$ cat src/rtl/hazard_ctrl.sv
// rtl/hazard_ctrl.sv - rv32i pipeline stall/flush sequencer with fetch-hold buffer and stall counter
module hazard_ctrl #(
    parameter int CNT_WIDTH = 32
) (
    input  logic                 clk,
    input  logic                 rst,
    input  logic [4:0]           ID_rs1,
    input  logic [4:0]           ID_rs2,
    input  logic                 ID_uses_rs1,
    input  logic                 ID_uses_rs2,
    input  logic [4:0]           EX_rd,
    input  logic                 EX_is_load,
    input  logic                 EX_redirect,
    input  logic                 imem_read_req,
    input  logic                 imem_resp,
    input  logic [31:0]          imem_rdata,
    input  logic                 dmem_req,
    input  logic                 dmem_resp,
    output logic                 imem_read,
    output logic [31:0]          if_inst,
    output logic                 if_inst_valid,
    output logic                 pc_stall,
    output logic                 IF_ID_stall,
    output logic                 ID_EX_stall,
    output logic                 EX_MEM_stall,
    output logic                 MEM_WB_stall,
    output logic                 IF_ID_flush,
    output logic                 ID_EX_bubble,
    output logic                 MEM_WB_bubble,
    output logic [CNT_WIDTH-1:0] stall_count
);
    typedef enum logic {RUN, HOLD} state_t;

    state_t      state;
    logic [31:0] hold_q;
    logic        dwait;
    logic        iwait;
    logic        freeze;
    logic        loaduse;

    assign dwait   = dmem_req & ~dmem_resp;
    assign iwait   = imem_read & ~imem_resp;
    assign freeze  = dwait | iwait | ((state == HOLD) & dwait);
    assign loaduse = EX_is_load & (EX_rd != 5'd0) &
                     ((ID_uses_rs1 & (ID_rs1 == EX_rd)) | (ID_uses_rs2 & (ID_rs2 == EX_rd)));

    // While holding a fetched word the memory must not be asked for another.
    assign imem_read = (rst || state == RUN) ? imem_read_req : 1'b0;

    always_comb begin
        if_inst       = 32'd0;
        if_inst_valid = 1'b0;
        pc_stall      = 1'b0;
        IF_ID_stall   = 1'b0;
        ID_EX_stall   = 1'b0;
        EX_MEM_stall  = 1'b0;
        MEM_WB_stall  = 1'b0;
        IF_ID_flush   = 1'b0;
        ID_EX_bubble  = 1'b0;
        MEM_WB_bubble = 1'b0;
        if (!rst) begin
            if (state == HOLD) begin
                if_inst       = hold_q;
                if_inst_valid = 1'b1;
            end else begin
                if_inst       = imem_rdata;
                if_inst_valid = imem_resp;
            end
            if (freeze) begin
                pc_stall      = 1'b1;
                IF_ID_stall   = 1'b1;
                ID_EX_stall   = 1'b1;
                EX_MEM_stall  = 1'b1;
                // A pending load must not let WB retire a stale value.
                MEM_WB_stall  = ~dwait;
                MEM_WB_bubble = dwait;
            end else if (EX_redirect) begin
                IF_ID_flush   = 1'b1;
                ID_EX_bubble  = 1'b1;
            end else if (loaduse) begin
                pc_stall      = 1'b1;
                IF_ID_stall   = 1'b1;
                ID_EX_bubble  = 1'b1;
            end
        end
    end

    always_ff @(posedge clk) begin
        if (rst) begin
            state       <= RUN;
            hold_q      <= 32'd0;
            stall_count <= '0;
        end else begin
            if (pc_stall && stall_count != {CNT_WIDTH{1'b1}})
                stall_count <= stall_count + CNT_WIDTH'(1);
            case (state)
                RUN: begin
                    if (imem_resp && dwait) begin
                        hold_q <= imem_rdata;
                        state  <= HOLD;
                    end
                end
                HOLD: begin
                    if (!dwait)
                        state <= RUN;
                end
                default: state <= RUN;
            endcase
        end
    end
endmodule

$ cat config.mk
export PLATFORM = asap7
export DESIGN_NAME = hazard_ctrl
export DESIGN_NICKNAME = d
export VERILOG_FILES = /design/src/rtl/hazard_ctrl.sv
export SDC_FILE = /design/constraint.sdc
export NUM_CORES = 1
export LEC_CHECK = 0
export ABC_AREA = 0
export BUFFER_PORTS_ARGS = -buffer_cell BUFx2_ASAP7_75t_R
export CORE_MARGIN = 1.2
export CORE_UTILIZATION = 55
export CORNER = WC
export DETAILED_ROUTE_END_ITERATION = 8
export GPL_ROUTABILITY_DRIVEN = 0
export GPL_TIMING_DRIVEN = 0
export PLACE_DENSITY = 0.93
export SLEW_MARGIN = 20
export SYNTH_ARGS = -nofsm -noshare
export SYNTH_HDL_FRONTEND = slang
export SYNTH_SLANG_ARGS = --single-unit
$ cat constraint.sdc
# times in ps, capacitances in fF
create_clock -name clk -period 1599 [get_ports clk]
set_clock_uncertainty 5 [all_clocks]
set_input_delay 239.85 -clock clk [delete_from_list [all_inputs] [get_ports clk]]
set_output_delay 239.85 -clock clk [all_outputs]
set_load 3 [all_outputs]
$ cat asap7_excerpts/config.mk
# Excerpt of asap7/config.mk
# A value set with ?= is a default, which the design's own settings replace.
export DONT_USE_CELLS          = *x1p*_ASAP7* *xp*_ASAP7*
export DONT_USE_CELLS          += SDF* ICG*
export IO_PLACER_H             ?= M4
export IO_PLACER_V             ?= M5
export PLACE_DENSITY ?= 0.60
export MIN_ROUTING_LAYER       ?= M2
export MIN_CLK_ROUTING_LAYER   ?= M4
export MAX_ROUTING_LAYER       ?= M7
$ cat asap7_excerpts/tech.lef
# Excerpt of asap7/lef/asap7_tech_1x_201209.lef
LAYER M1
  TYPE ROUTING ;
  DIRECTION VERTICAL ;
  PITCH 0.036 ;
  WIDTH 0.018 ;
END M1
LAYER M2
  TYPE ROUTING ;
  DIRECTION HORIZONTAL ;
  WIDTH 0.018 ;
  PITCH 0.045 0.036 ;
END M2
LAYER M3
  TYPE ROUTING ;
  DIRECTION VERTICAL ;
  PITCH 0.036 ;
  WIDTH 0.018 ;
END M3
LAYER M4
  TYPE ROUTING ;
  DIRECTION HORIZONTAL ;
  PITCH 0.048 ;
  WIDTH 0.024 ;
END M4
LAYER M5
  TYPE ROUTING ;
  DIRECTION VERTICAL ;
  PITCH 0.048 ;
  WIDTH 0.024 ;
END M5
LAYER M6
  TYPE ROUTING ;
  DIRECTION HORIZONTAL ;
  PITCH 0.064 ;
  WIDTH 0.032 ;
END M6
LAYER M7
  TYPE ROUTING ;
  DIRECTION VERTICAL ;
  PITCH 0.064 ;
  WIDTH 0.032 ;
  TYPE ROUTING ;
  DIRECTION VERTICAL ;
END M7
# Excerpt of asap7/lef/asap7sc7p5t_28_R_1x_220121a.lef
SITE asap7sc7p5t
  CLASS CORE ;
  SIZE 0.054 BY 0.270 ;
END asap7sc7p5t
$ cat asap7_excerpts/setRC.tcl
# Excerpt of asap7/setRC.tcl
# Resistance in kohm and capacitance in fF, per um of wire. Final timing uses extracted values instead.
set_layer_rc -layer M2 -resistance 4.62311E-02 -capacitance 1.84542E-01
set_layer_rc -layer M3 -resistance 3.63251E-02 -capacitance 1.53955E-01
set_layer_rc -layer M4 -resistance 2.03083E-02 -capacitance 1.89434E-01
set_layer_rc -layer M5 -resistance 1.93005E-02 -capacitance 1.71593E-01
set_layer_rc -layer M6 -resistance 1.18619E-02 -capacitance 1.76146E-01
set_layer_rc -layer M7 -resistance 1.25311E-02 -capacitance 1.47030E-01
set_wire_rc -signal -resistance 3.23151E-02 -capacitance 1.73323E-01
set_wire_rc -clock -resistance 5.13971E-02 -capacitance 1.44549E-01
$ cat asap7_excerpts/cells.lib
/* An excerpt, not the whole library; the values are those that the flow read. Cells: for some kinds
   of gate, the type with the most total area after synthesis (run 1). It also covers part of the
   worst setup path after layout (run 1). Delay tables are given for some arcs of that path, cut to
   the rows and columns near its slews and loads. The other tables are samples, cut to their first
   index points. Units and nominal conditions, the same in each file, are given once. Other cells,
   attributes and tables are omitted. */
/* asap7/lib/NLDM/asap7sc7p5t_AO_RVT_SS_nldm_211120.lib.gz */
library (asap7sc7p5t_AO_RVT_SS_nldm_211120) {
  delay_model : table_lookup;
  capacitive_load_unit (1,ff);
  leakage_power_unit : "1pW";
  time_unit : "1ps";
  voltage_unit : "1V";
  nom_temperature : 100;
  nom_voltage : 0.63;
  operating_conditions (PVT_0P63V_100C) {
    process : 1;
    temperature : 100;
    voltage : 0.63;
  }
  lu_table_template (delay_template_7x7_x1) {
    variable_1 : input_net_transition;
    variable_2 : total_output_net_capacitance;
  }
  cell (AOI21x1_ASAP7_75t_R) {
    area : 0.11664;
    pin (Y) {
      direction : output;
      function : "(!A1 * !B) + (!A2 * !B)";
      timing () {
        related_pin : "A2";
        timing_sense : negative_unate;
        timing_type : combinational;
        cell_fall (delay_template_7x7_x1) {
          index_1 ("20, 40");
          index_2 ("2.88, 5.76");
          values ( \
            "24.4116, 37.0325", \
            "29.6529, 42.3561" \
          );
        }
      }
    }
    pin (A1) {
      direction : input;
      capacitance : 1.02945;
      rise_capacitance : 1.02081;
      fall_capacitance : 1.02945;
    }
    pin (A2) {
      direction : input;
      capacitance : 0.885352;
      rise_capacitance : 0.885352;
      fall_capacitance : 0.883103;
    }
    pin (B) {
      direction : input;
      capacitance : 1.06635;
      rise_capacitance : 1.06635;
      fall_capacitance : 1.06424;
    }
  }
}
/* asap7/lib/NLDM/asap7sc7p5t_INVBUF_RVT_SS_nldm_220122.lib.gz */
library (asap7sc7p5t_INVBUF_RVT_SS_nldm_211120) {
  lu_table_template (delay_template_7x7_x1) {
    variable_1 : input_net_transition;
    variable_2 : total_output_net_capacitance;
  }
  cell (BUFx2_ASAP7_75t_R) {
    area : 0.0729;
    leakage_power () {
      value : 1885.9;
    }
    pin (Y) {
      direction : output;
      function : "A";
    }
    pin (A) {
      direction : input;
      capacitance : 0.5065;
      rise_capacitance : 0.5065;
      fall_capacitance : 0.506375;
    }
  }
  cell (BUFx3_ASAP7_75t_R) {
    area : 0.08748;
    pin (Y) {
      direction : output;
      function : "A";
      timing () {
        related_pin : "A";
        timing_sense : positive_unate;
        timing_type : combinational;
        cell_fall (delay_template_7x7_x1) {
          index_1 ("40, 80");
          index_2 ("5.76, 11.52");
          values ( \
            "46.0787, 56.0753", \
            "57.2445, 67.4644" \
          );
        }
      }
    }
    pin (A) {
      direction : input;
      capacitance : 0.587707;
      rise_capacitance : 0.587656;
      fall_capacitance : 0.587707;
    }
  }
  cell (INVx1_ASAP7_75t_R) {
    area : 0.04374;
    pin (Y) {
      direction : output;
      function : "!A";
      timing () {
        related_pin : "A";
        timing_sense : negative_unate;
        timing_type : combinational;
        cell_fall (delay_template_7x7_x1) {
          index_1 ("20, 40, 80, 160");
          index_2 ("0.72, 1.44");
          values ( \
            "13.3213, 17.2632", \
            "17.9629, 23.5335", \
            "24.2246, 32.2549", \
            "32.7812, 43.8698" \
          );
        }
      }
    }
    pin (A) {
      direction : input;
      capacitance : 0.578766;
      rise_capacitance : 0.578766;
      fall_capacitance : 0.578112;
    }
  }
}
/* asap7/lib/NLDM/asap7sc7p5t_OA_RVT_SS_nldm_211120.lib.gz */
library (asap7sc7p5t_OA_RVT_SS_nldm_211120) {
  lu_table_template (delay_template_7x7_x1) {
    variable_1 : input_net_transition;
    variable_2 : total_output_net_capacitance;
  }
  cell (OA211x2_ASAP7_75t_R) {
    area : 0.11664;
    leakage_power () {
      value : 2244.72;
    }
    pin (Y) {
      direction : output;
      function : "(A1 * B * C) + (A2 * B * C)";
    }
    pin (A1) {
      direction : input;
      capacitance : 0.452518;
      rise_capacitance : 0.450054;
      fall_capacitance : 0.452518;
    }
    pin (A2) {
      direction : input;
      capacitance : 0.481403;
      rise_capacitance : 0.481403;
      fall_capacitance : 0.480953;
    }
    pin (B) {
      direction : input;
      capacitance : 0.364942;
      rise_capacitance : 0.364942;
      fall_capacitance : 0.359935;
    }
    pin (C) {
      direction : input;
      capacitance : 0.375156;
      rise_capacitance : 0.375156;
      fall_capacitance : 0.368269;
    }
  }
  cell (OA21x2_ASAP7_75t_R) {
    area : 0.10206;
    pin (Y) {
      direction : output;
      function : "(A1 * B) + (A2 * B)";
      timing () {
        related_pin : "A2";
        timing_sense : positive_unate;
        timing_type : combinational;
        cell_fall (delay_template_7x7_x1) {
          index_1 ("20, 40, 80");
          index_2 ("1.44, 2.88, 5.76");
          values ( \
            "40.2472, 45.5464, 54.2292", \
            "46.4492, 51.7218, 60.1648", \
            "56.8295, 62.3002, 71.2346" \
          );
        }
      }
    }
    pin (A1) {
      direction : input;
      capacitance : 0.513005;
      rise_capacitance : 0.508331;
      fall_capacitance : 0.513005;
    }
    pin (A2) {
      direction : input;
      capacitance : 0.542924;
      rise_capacitance : 0.542924;
      fall_capacitance : 0.542145;
    }
    pin (B) {
      direction : input;
      capacitance : 0.531608;
      rise_capacitance : 0.531608;
      fall_capacitance : 0.525547;
    }
  }
}
/* asap7/lib/NLDM/asap7sc7p5t_SEQ_RVT_SS_nldm_220123.lib */
library (asap7sc7p5t_SEQ_RVT_SS_nldm_220123) {
  power_lut_template (passive_power_template_7x1) {
    variable_1 : input_transition_time;
  }
  cell (DFFHQNx1_ASAP7_75t_R) {
    area : 0.2916;
    leakage_power () {
      value : 3148.24;
    }
    pin (QN) {
      direction : output;
      function : "IQN";
    }
    pin (CLK) {
      direction : input;
      capacitance : 0.446638;
      rise_capacitance : 0.446567;
      fall_capacitance : 0.446638;
      internal_power () {
        when : "(!D * !QN)";
        fall_power (passive_power_template_7x1) {
          index_1 ("5, 10, 20");
          values ( \
            "0.451302, 0.449199, 0.445102" \
          );
        }
      }
    }
    pin (D) {
      direction : input;
      capacitance : 0.524726;
      rise_capacitance : 0.524726;
      fall_capacitance : 0.518657;
    }
    ff (IQN,IQNN) {
      clocked_on : "CLK";
      next_state : "!D";
    }
  }
}
/* asap7/lib/NLDM/asap7sc7p5t_SIMPLE_RVT_SS_nldm_211120.lib.gz */
library (asap7sc7p5t_SIMPLE_RVT_SS_nldm_211120) {
  lu_table_template (delay_template_7x7_x1) {
    variable_1 : input_net_transition;
    variable_2 : total_output_net_capacitance;
  }
  cell (NAND2x1_ASAP7_75t_R) {
    area : 0.08748;
    leakage_power () {
      value : 1019.9;
    }
    pin (Y) {
      direction : output;
      function : "(!A) + (!B)";
      timing () {
        related_pin : "B";
        timing_sense : negative_unate;
        timing_type : combinational;
        cell_rise (delay_template_7x7_x1) {
          index_1 ("5, 10, 20");
          index_2 ("1.44, 2.88, 5.76");
          values ( \
            "17.2705, 26.6898, 45.2205", \
            "18.9133, 28.3629, 46.9443", \
            "22.3197, 31.8669, 50.5575" \
          );
        }
      }
    }
    pin (A) {
      direction : input;
      capacitance : 0.924899;
      rise_capacitance : 0.924899;
      fall_capacitance : 0.89242;
    }
    pin (B) {
      direction : input;
      capacitance : 0.924444;
      rise_capacitance : 0.924352;
      fall_capacitance : 0.924444;
    }
  }
}
## Word-level counts from Yosys, hierarchy flattened

Cells that the tools add are included.

- Input bits: 57
- Output and inout port bits: 74
- Register bits: 65

- Multiplexer cells: 24
- Reductions and logical operators: 5
- Bitwise gates (word level): 14
- Equal/unequal tests: 3
- Add/subtract/negate cells: 1

Operator list:

| cell | count |
|---|---|
| $mux W32 | 2 |
| $add A32 B1 Y32 const B | 1 |
| $ne A32 B32 Y1 const B | 1 |
| $mux W1 | 21 |
| $eq A5 B5 Y1 | 2 |
| $and A1 B1 Y1 | 7 |
| $reduce_bool A5 Y1 | 1 |
| $not A1 Y1 | 4 |
| $or A1 B1 Y1 | 3 |
| $logic_and A1 B1 Y1 | 2 |
| $pmux W1 S2 | 1 |
| $reduce_and A2 Y1 | 1 |
| $logic_or A1 B1 Y1 | 1 |

## Longest topological paths before layout

Gate-level depths: netlist (run 1).

- Depth after elaboration: 9
- Depth in mapped cells: 10
- Depth with buffers taken out: 7

## Worst setup path before layout (run 1)

Ideal clock, no wire load.

- Path type: in2out
- Start: input imem_read_req
- End: output pc_stall
- Buffers on the path: 4
- Arrival: 572.2 ps
- Slack: 782.0 ps
- Data required time: 1354.2 ps
- Stages: 9
- Cell sequence: OA21x2 BUFx2 NAND2x1 AOI21x1 AOI21x1 INVx1 BUFx2 BUFx3 BUFx2

- Longest elaborated chain between the ends: 6

Ends and longest elaborated chain:

| element | line | text |
|---|---|---|
| start, declared | 14 | `input logic imem_read_req,` |
| $mux W1 | 48 | `assign imem_read = (rst \|\| state == RUN) ? imem_read_req : 1'b0;` |
| net imem_read | 19 | `output logic imem_read,` |
| $and A1 B1 Y1 | 42 | `assign iwait = imem_read & ~imem_resp;` |
| $or A1 B1 Y1 (2 in a row) | 43 | `assign freeze = dwait \| iwait \| ((state == HOLD) & dwait);` |
| $mux W1 (2 in a row) | - |  |
| end, declared | 22 | `output logic pc_stall,` |

The timed path passes the listed nets, and every way through them passes these cells.

## Worst setup path in the final report (run 1)

- Start: input rst
- End: output pc_stall

- Longest elaborated chain between the ends: 7

Ends and longest elaborated chain:

| element | line | text |
|---|---|---|
| start, declared | 6 | `input logic rst,` |
| $logic_or A1 B1 Y1 | 48 |  |
| $mux W1 | 48 |  |
| $and A1 B1 Y1 | 42 |  |
| $or A1 B1 Y1 (2 in a row) | 43 |  |
| $mux W1 | 69 | `if (freeze) begin` |
| $mux W1 * | 61 | `if (!rst) begin` |

Every way passes the cells marked *; elsewhere a longest branch is shown, timed or not.

## The excerpt's cells in the synthesized netlist (run 1)

Instances and area:

| library cell | count | total area (um2) |
|---|---|---|
| DFFHQNx1 | 65 | 18.954 |
| OA211x2 | 71 | 8.281 |
| BUFx2 | 99 | 7.217 |
| NAND2x1 | 74 | 6.474 |
| INVx1 | 39 | 1.706 |
| AOI21x1 | 8 | 0.933 |
| OA21x2 | 6 | 0.612 |
| BUFx3 | 2 | 0.175 |
| types not in the excerpt (26) | 130 | 13.982 |
| total | 494 | 58.335 |

## Cell delays on the worst setup path of the routed design (run 1)

With extracted wires. A load is pins plus wire; the timer also models wire resistance, so a delay can differ from the table's value at that load.

- Path type: in2out
- Arrival at the input port: 239.9 ps

Arcs:

| library cell | pins | edges | wire delay to the input (ps) | slew at the input (ps) | fanout | load capacitance (fF) | cell delay (ps) |
|---|---|---|---|---|---|---|---|
| BUFx2 | A to Y | fall to fall | 0.0 | 0.1 | 5 | 5.14 | 36.2 |
| OA21x2 | A2 to Y | fall to fall | 1.7 | 35.2 | 1 | 0.52 | 41.6 |
| BUFx2 | A to Y | fall to fall | 0.0 | 13.4 | 2 | 1.69 | 31.3 |
| NAND2x1 | B to Y | fall to rise | 0.1 | 16.2 | 2 | 1.61 | 22.1 |
| AOI21x1 | A2 to Y | rise to fall | 0.1 | 33.6 | 4 | 3.17 | 29.1 |
| AOI21x1 | B to Y | fall to rise | 0.1 | 45.4 | 2 | 1.93 | 34.8 |
| INVx1 | A to Y | rise to fall | 0.2 | 44.1 | 2 | 1.10 | 21.6 |
| BUFx2 | A to Y | fall to fall | 0.1 | 22.1 | 10 | 7.94 | 51.2 |
| BUFx3 | A to Y | fall to fall | 0.9 | 48.9 | 11 | 9.75 | 54.9 |
| BUFx2 | A to Y | fall to fall | 1.3 | 42.5 | 1 | 0.60 | 38.0 |
| BUFx2 | A to Y | fall to fall | 0.0 | 11.5 | 1 | 3.33 | 35.6 |

- Arrival: 641.2 ps
- Data required time: 1354.2 ps
- Slack: 713.0 ps

==> metrics.cfg, run 1 <==
[yosys]
synth_area_leader_cell=DFFHQNx1
ys_warn_count=1
synthSimpleGateAreaFrac_pct=24.9
synth_area_sq_um=58.3
synth_fa_ha_area_share_pct=0
ys_seq_area_share_pct=32.5
synthDistinctLibCells=34
syn_nets=551
ys_ff_latch=65
avgSynthCellArea_sq_um=0.118
synth_xor_area_share_pct=3.02
synth_top_area_share_pct=32.5
synth_comb_area_leader=simple AND/OR/NAND/NOR gates
yosys-top-cells-area=DFFHQNx1 (32%), OA211x2 (14%), BUFx2 (12%)
synth_compound_area_share_pct=22.7
syn_inst=494

[setup_path]
cp.required_ps=1354
cp.depth=11
worst-path-buf-inv=7
cp-start-kind=input pin
crit-reg2reg-launch=stall_count[2]$_SDFFE_PP0P_
slowest_delay_ps=55
crit_path_frequent_cell=BUFx2
cp_cell_sequence=BUFx2, OA21x2, BUFx2, NAND2x1, AOI21x1, AOI21x1, INVx1, BUFx2, BUFx3, BUFx2, BUFx2
critPathSlowestCell=BUFx3
criticalPathCategory=in -> out
r2r_cells=7
cp_top_family=buffers and inverters
arrival_ps=641
crit_fanout=11
reg2reg_slack_ps=1037
endpoint_kind=output pin
rr_endpoint=stall_count[27]$_SDFFE_PP0P_

[global_route]
grt_pass1_wl_mm=2.22
grt_util_all_layers_pct=10.4
grt_max_degree=12
grt-ovfl-total=0
grt_pass1_vias=4825

[detailed_routing]
wl_per_cell_um=1.92
drt_iter0_drc=114
vias=4928
antenna_left=0
maxUsedRoutingLayer=M5
drc=0
route.m4.wl_um=148
routed_via_density=6.90
dr.pass1.iters=3
wl_m2_um=479
wl_mm=1.37
wl_m3_um=661

[sta]
final-max-slew-violation-count=0
post-route-period-util_pct=55.4
hold_viol_final=0
finalSetupTns_ps=0
setup_viol=0
maxSlewHeadroom_pct=71.5
rsz0062_at_grt=no
max_freq_ghz=1.13
period_needed_ps=886
tightest_slew_ps=91.2
setup_ws_ps=713

[layout]
area_growth_pct=24.1
drive_above_1_share_pct=56.7
antenna_cells=0
num-nets-final=692

[floorplanning]
dieArea_sq_um=161
die_w_um=12.7
core_area_sq_um=102
row_count=37
die-height_um=12.7
io_pins=131
start_util_pct=57.2

[power_and_ir_drop]
ir_drop_mv=0.657
p_leak_uw=0.997
p_sw_share_pct=24.1
pwr-share-clk_pct=38.7
power_density_nw_per_um2=1320
power_uw=95.3
comb_power_share_pct=19.3
sequentialPowerShare_pct=42.0
switchingPower_uw=23.0
internal_power_uw=71.3

[cts]
hold_buffers=0
ctsRootBufferMaster=BUFx2
cts_sinks=65
postCtsSetupBuffers=0
cts_buffers=9
clockBufferDepth=2
cts_tree=done
cts_max_level=3
clk_pin_slew_ps=55
clk_latency_ps=96
ctsResizeCount=0

[placement]
hpwl_mm=1.07
portBuffers=130
post-place-ws_ps=717

[outcome]
run_status=finished, final reports clean

[worst_hold_path]
min_path_cells=1
hp-start=stall_count[20]$_SDFFE_PP0P_
holdCritPathClass=reg -> reg
hold_end=stall_count[20]$_SDFFE_PP0P_

[run]
maxCapViolCount=0

## stage by stage
| stage | instances | util [%] | hold WS [ps] | cell area (sq um) |
|---|---|---|---|---|
| finish | 714 | 71.0 | 79.2 | 72.4 |
| global route | 714 | 71.0 | 80.9 | 72.4 |
| CTS | 714 | 71.0 | 77.5 | 72.4 |
| detailed placement | 698 | 68.6 | 78.2 | 70.0 |
| global placement | 698 | 68.6 | 77.1 | 70.0 |
| floorplan | 494 | - | 74.5 | 58.3 |
## worst register-to-register path: stages (launching register included)
cell,delay [ps]
DFFHQNx1,107
OR5x2,108
OR5x1,103
OR3x1,63
OR4x1,68
OAI21x1,22
OA211x2,44
BUFx6f,24
## cells in the final DEF, fill, tap and decap left out, types with 2 or more instances in the layout
cell type  instances
AND2x2             7
AND3x1            19
AND3x2             3
AND4x1             2
AND5x1             2
AO21x1            18
AOI211x1           2
AOI21x1            8
BUFx10             4
BUFx2            239
BUFx24             2
BUFx3              2
BUFx6f             3
DFFHQNx1          65
INVx1             39
NAND2x1           74
NAND3x1            2
NOR2x1             6
OA211x2           71
OA21x2             6
OAI21x1           10
OR2x2              2
OR3x1             15
OR4x1             10
OR4x2              5
OR5x1              4
XNOR2x2           11
## routing by layer
layer	up-vias	GRT usage [%]
M4	87	3.43
M3	356	20.6
M1	1911	-
M7	-	0
M5	0	4.73
M6	0	0
M2	2574	22.0
## Yosys cell counts
master and count:
AOI21x1 8, INVx2 1, NOR3x2 1, AND4x2 1, OR2x2 2, DFFHQNx1 65, XNOR2x2 11, OA21x2 6
AND5x1 2, OR3x1 15, OR5x1 4, AO21x1 18, AO31x2 1, AO32x1 1, AND4x1 2, AND3x2 3
BUFx4f 1, OR4x2 5, OA211x2 71, OR4x1 10, NOR2x1 6, AND2x2 7, OAI21x1 10, NAND3x1 2
AOI211x1 2, BUFx6f 3, AND3x1 19, NAND2x1 74, OR3x2 1, BUFx3 2, BUFx4 1, INVx1 39
BUFx2 99, OR5x2 1
## how the worst max path moves through the flow
stage,from,to,slack (ps)
4_1_cts,rst,pc_stall,716
3_5_place_dp,rst,pc_stall,717
3_3_place_gp,rst,pc_stall,721
2_1_floorplan,imem_read_req,pc_stall,782
5_1_grt,rst,pc_stall,700
6_report,rst,pc_stall,713
## state kept, by name, indices dropped and copies added (netlist names)
register	flops
stall_count	32
state	1
hold_q	32
## logic make-up after synthesis
family / Yosys count
AOI/OAI and AO/OA: 117
buffers and inverters: 146
DFF: 65
and+or+nand+nor: 155
xor gates and xnor gates: 11
## layout make-up
class | instances | area [sq um]
repair buffers | 130 | 9.48
flip-flops and latches | 65 | 19.0
fillers | 525 | 29.6
clock buffers | 16 | 2.42
inverters | 40 | 1.76
well taps | 74 | 2.16
multi-input cells | 283 | 29.6
plain buffers | 106 | 8.05
## power groups by stage
stage	clock network, uW	registers (uW)	logic, uW
6_report	36.9	40.1	18.4
5_1_grt	38.5	40.1	19.2
4_1_cts	37.0	40.1	18.4
3_5_place_dp	0	41.7	18.4
3_3_place_gp	0	41.7	18.1
2_1_floorplan	0	41.6	12.9
(Power assumes the default switching activity.)
==> run 2, diff against run 1 <==
CORE_UTILIZATION = 48   (was 55)
PLACE_DENSITY = 0.87   (was 0.93)
clock period = 731 ps   (was 1599 ps; I/O delays follow)
==> run 2 against run 1 <==
Die area rose by 12%. Worst hold slack got worse by 39 ps. Register-to-register slack got worse by 860 ps. Combinational power rose by 110%. Sequential share of layout area rose by 0.079 points. Routed wire length rose by 0.44%. Via count fell by 1.1%. Critical path depth fell by 1. Global-route usage fell by 0.99 points. Clock power rose by 88%. Count of clock-buffer cells in the layout fell by 1. Worst setup slack got worse by 630 ps.
==> metrics.cfg, run 2 (synthesized netlist as in run 1, its figures left out) <==
[outcome]
run_status=finished, final reports clean

[sta]
finalSetupTns_ps=0
tightest_slew_ps=89.3
max_freq_ghz=1.54
maxSlewHeadroom_pct=72.1
rsz0062_at_grt=no
final-max-slew-violation-count=0
setup_ws_ps=82.9
setup_viol=0
hold_viol_final=0
post-route-period-util_pct=88.7
period_needed_ps=648

[global_route]
grt_max_degree=12
grt-ovfl-total=0
grt_pass1_wl_mm=2.22
grt_pass1_vias=4691
grt_util_all_layers_pct=9.40

[power_and_ir_drop]
power_uw=197
comb_power_share_pct=20.0
power_density_nw_per_um2=2720
p_sw_share_pct=24.5
ir_drop_mv=1.92
sequentialPowerShare_pct=44.7
p_leak_uw=0.988
switchingPower_uw=48.2
internal_power_uw=147
pwr-share-clk_pct=35.3

[detailed_routing]
wl_per_cell_um=1.92
dr.pass1.iters=4
drc=0
wl_mm=1.38
route.m4.wl_um=155
routed_via_density=6.78
wl_m2_um=479
drt_iter0_drc=97
wl_m3_um=661
antenna_left=0
vias=4875

[layout]
nFillCells=620
antenna_cells=0
area_growth_pct=23.7
final_common_cell=BUFx2
final_cell_area_sq_um=72.2
final_cell_mix=BUFx2 (231), NAND2x1 (74), OA211x2 (71)
instances_no_fill=719
drive_above_1_share_pct=56.7
reg_top3=hold_q: 32 flops, stall_count: 32 flops, state: 1 flops
num-nets-final=692

[cts]
postCtsSetupBuffers=0
clockBufferDepth=2
cts_tree=done
cts_max_level=3
cts_buffers=9
hold_buffers=0
cts_sinks=65
ctsResizeCount=0
ctsRootBufferMaster=BUFx4
clk_pin_slew_ps=32
clk_latency_ps=90

[placement]
hpwl_mm=1.09
post-place-ws_ps=109
place_area_sq_um=70.1
portBuffers=130
dpl.cell_count=704

[run]
maxCapViolCount=0

[floorplanning]
start_util_pct=49.3
io_pins=131
die-height_um=13.4
core_area_sq_um=118
row_count=40
die_w_um=13.4
dieArea_sq_um=180

[worst_hold_path]
hp-start=dmem_req
holdCritPathClass=in -> reg

[setup_path]
crit_fanout=11
setup.worst_path.start=state$_SDFF_PP0_
cp.required_ps=616
endpoint_kind=output pin
arrival_ps=533
criticalPathCategory=reg -> out
cp-start-kind=register
crit-reg2reg-launch=stall_count[2]$_SDFFE_PP0P_

-- run 2: power by group through the flow --
stage | Clock (uW) | Combinational, uW | Sequential [uW]
2_1_floorplan | 0 | 27.5 | 90.8
3_3_place_gp | 0 | 38.8 | 90.9
3_5_place_dp | 0 | 39.4 | 91.0
4_1_cts | 69.9 | 39.5 | 87.9
5_1_grt | 72.4 | 41.3 | 88.0
6_report | 69.3 | 39.3 | 87.9
-- run 2: per-stage QoR --
step                      utilization [%]  hold slack, ps
after floorplan                         -            74.5
after global placement               59.2            77.6
after detailed placement             59.2            78.4
after CTS                            61.0            37.3
after global routing                 61.0            35.1
final                                61.0            40.2
-- run 2: metal layers --
layer	GRT usage [%]	part of all wire, %	vias to the layer above
M1	-	-	1910
M2	19.8	35	2538
M3	18.5	48	332
M4	3.71	11	95
M5	4.00	5.8	0
M6	0	0	0
M7	0	0	-
-- run 2: worst max-delay path, stage by stage (launching register included) --
cell	delay, ps
DFFHQNx1	85
OA21x2	41
BUFx2	31
NAND2x1	21
AOI21x1	30
AOI21x1	35
INVx1	22
BUFx2	50
BUFx3	53
BUFx2	38
BUFx2	36
-- run 2: path summary, 6_finish.rpt --
kind	slack [ps]	to	cells after the start
max	83	pc_stall	10
min	40	state$_SDFF_PP0_	2
max reg2reg	181	stall_count[27]$_SDFFE_PP0P_	7
min reg2reg	79	stall_count[20]$_SDFFE_PP0P_	1
-- run 2: final cells by class --
| class | count | area (sq um) | share of cell area [%] |
|---|---|---|---|
| multi-input cells | 283 | 29.6 | 41.0 |
| flip-flops and latches | 65 | 19.0 | 26.3 |
| repair buffers | 130 | 9.48 | 13.1 |
| plain buffers | 106 | 8.05 | 11.2 |
| well taps | 80 | 2.33 | 3.23 |
| clock buffers | 15 | 2.03 | 2.81 |
| inverters | 40 | 1.76 | 2.44 |
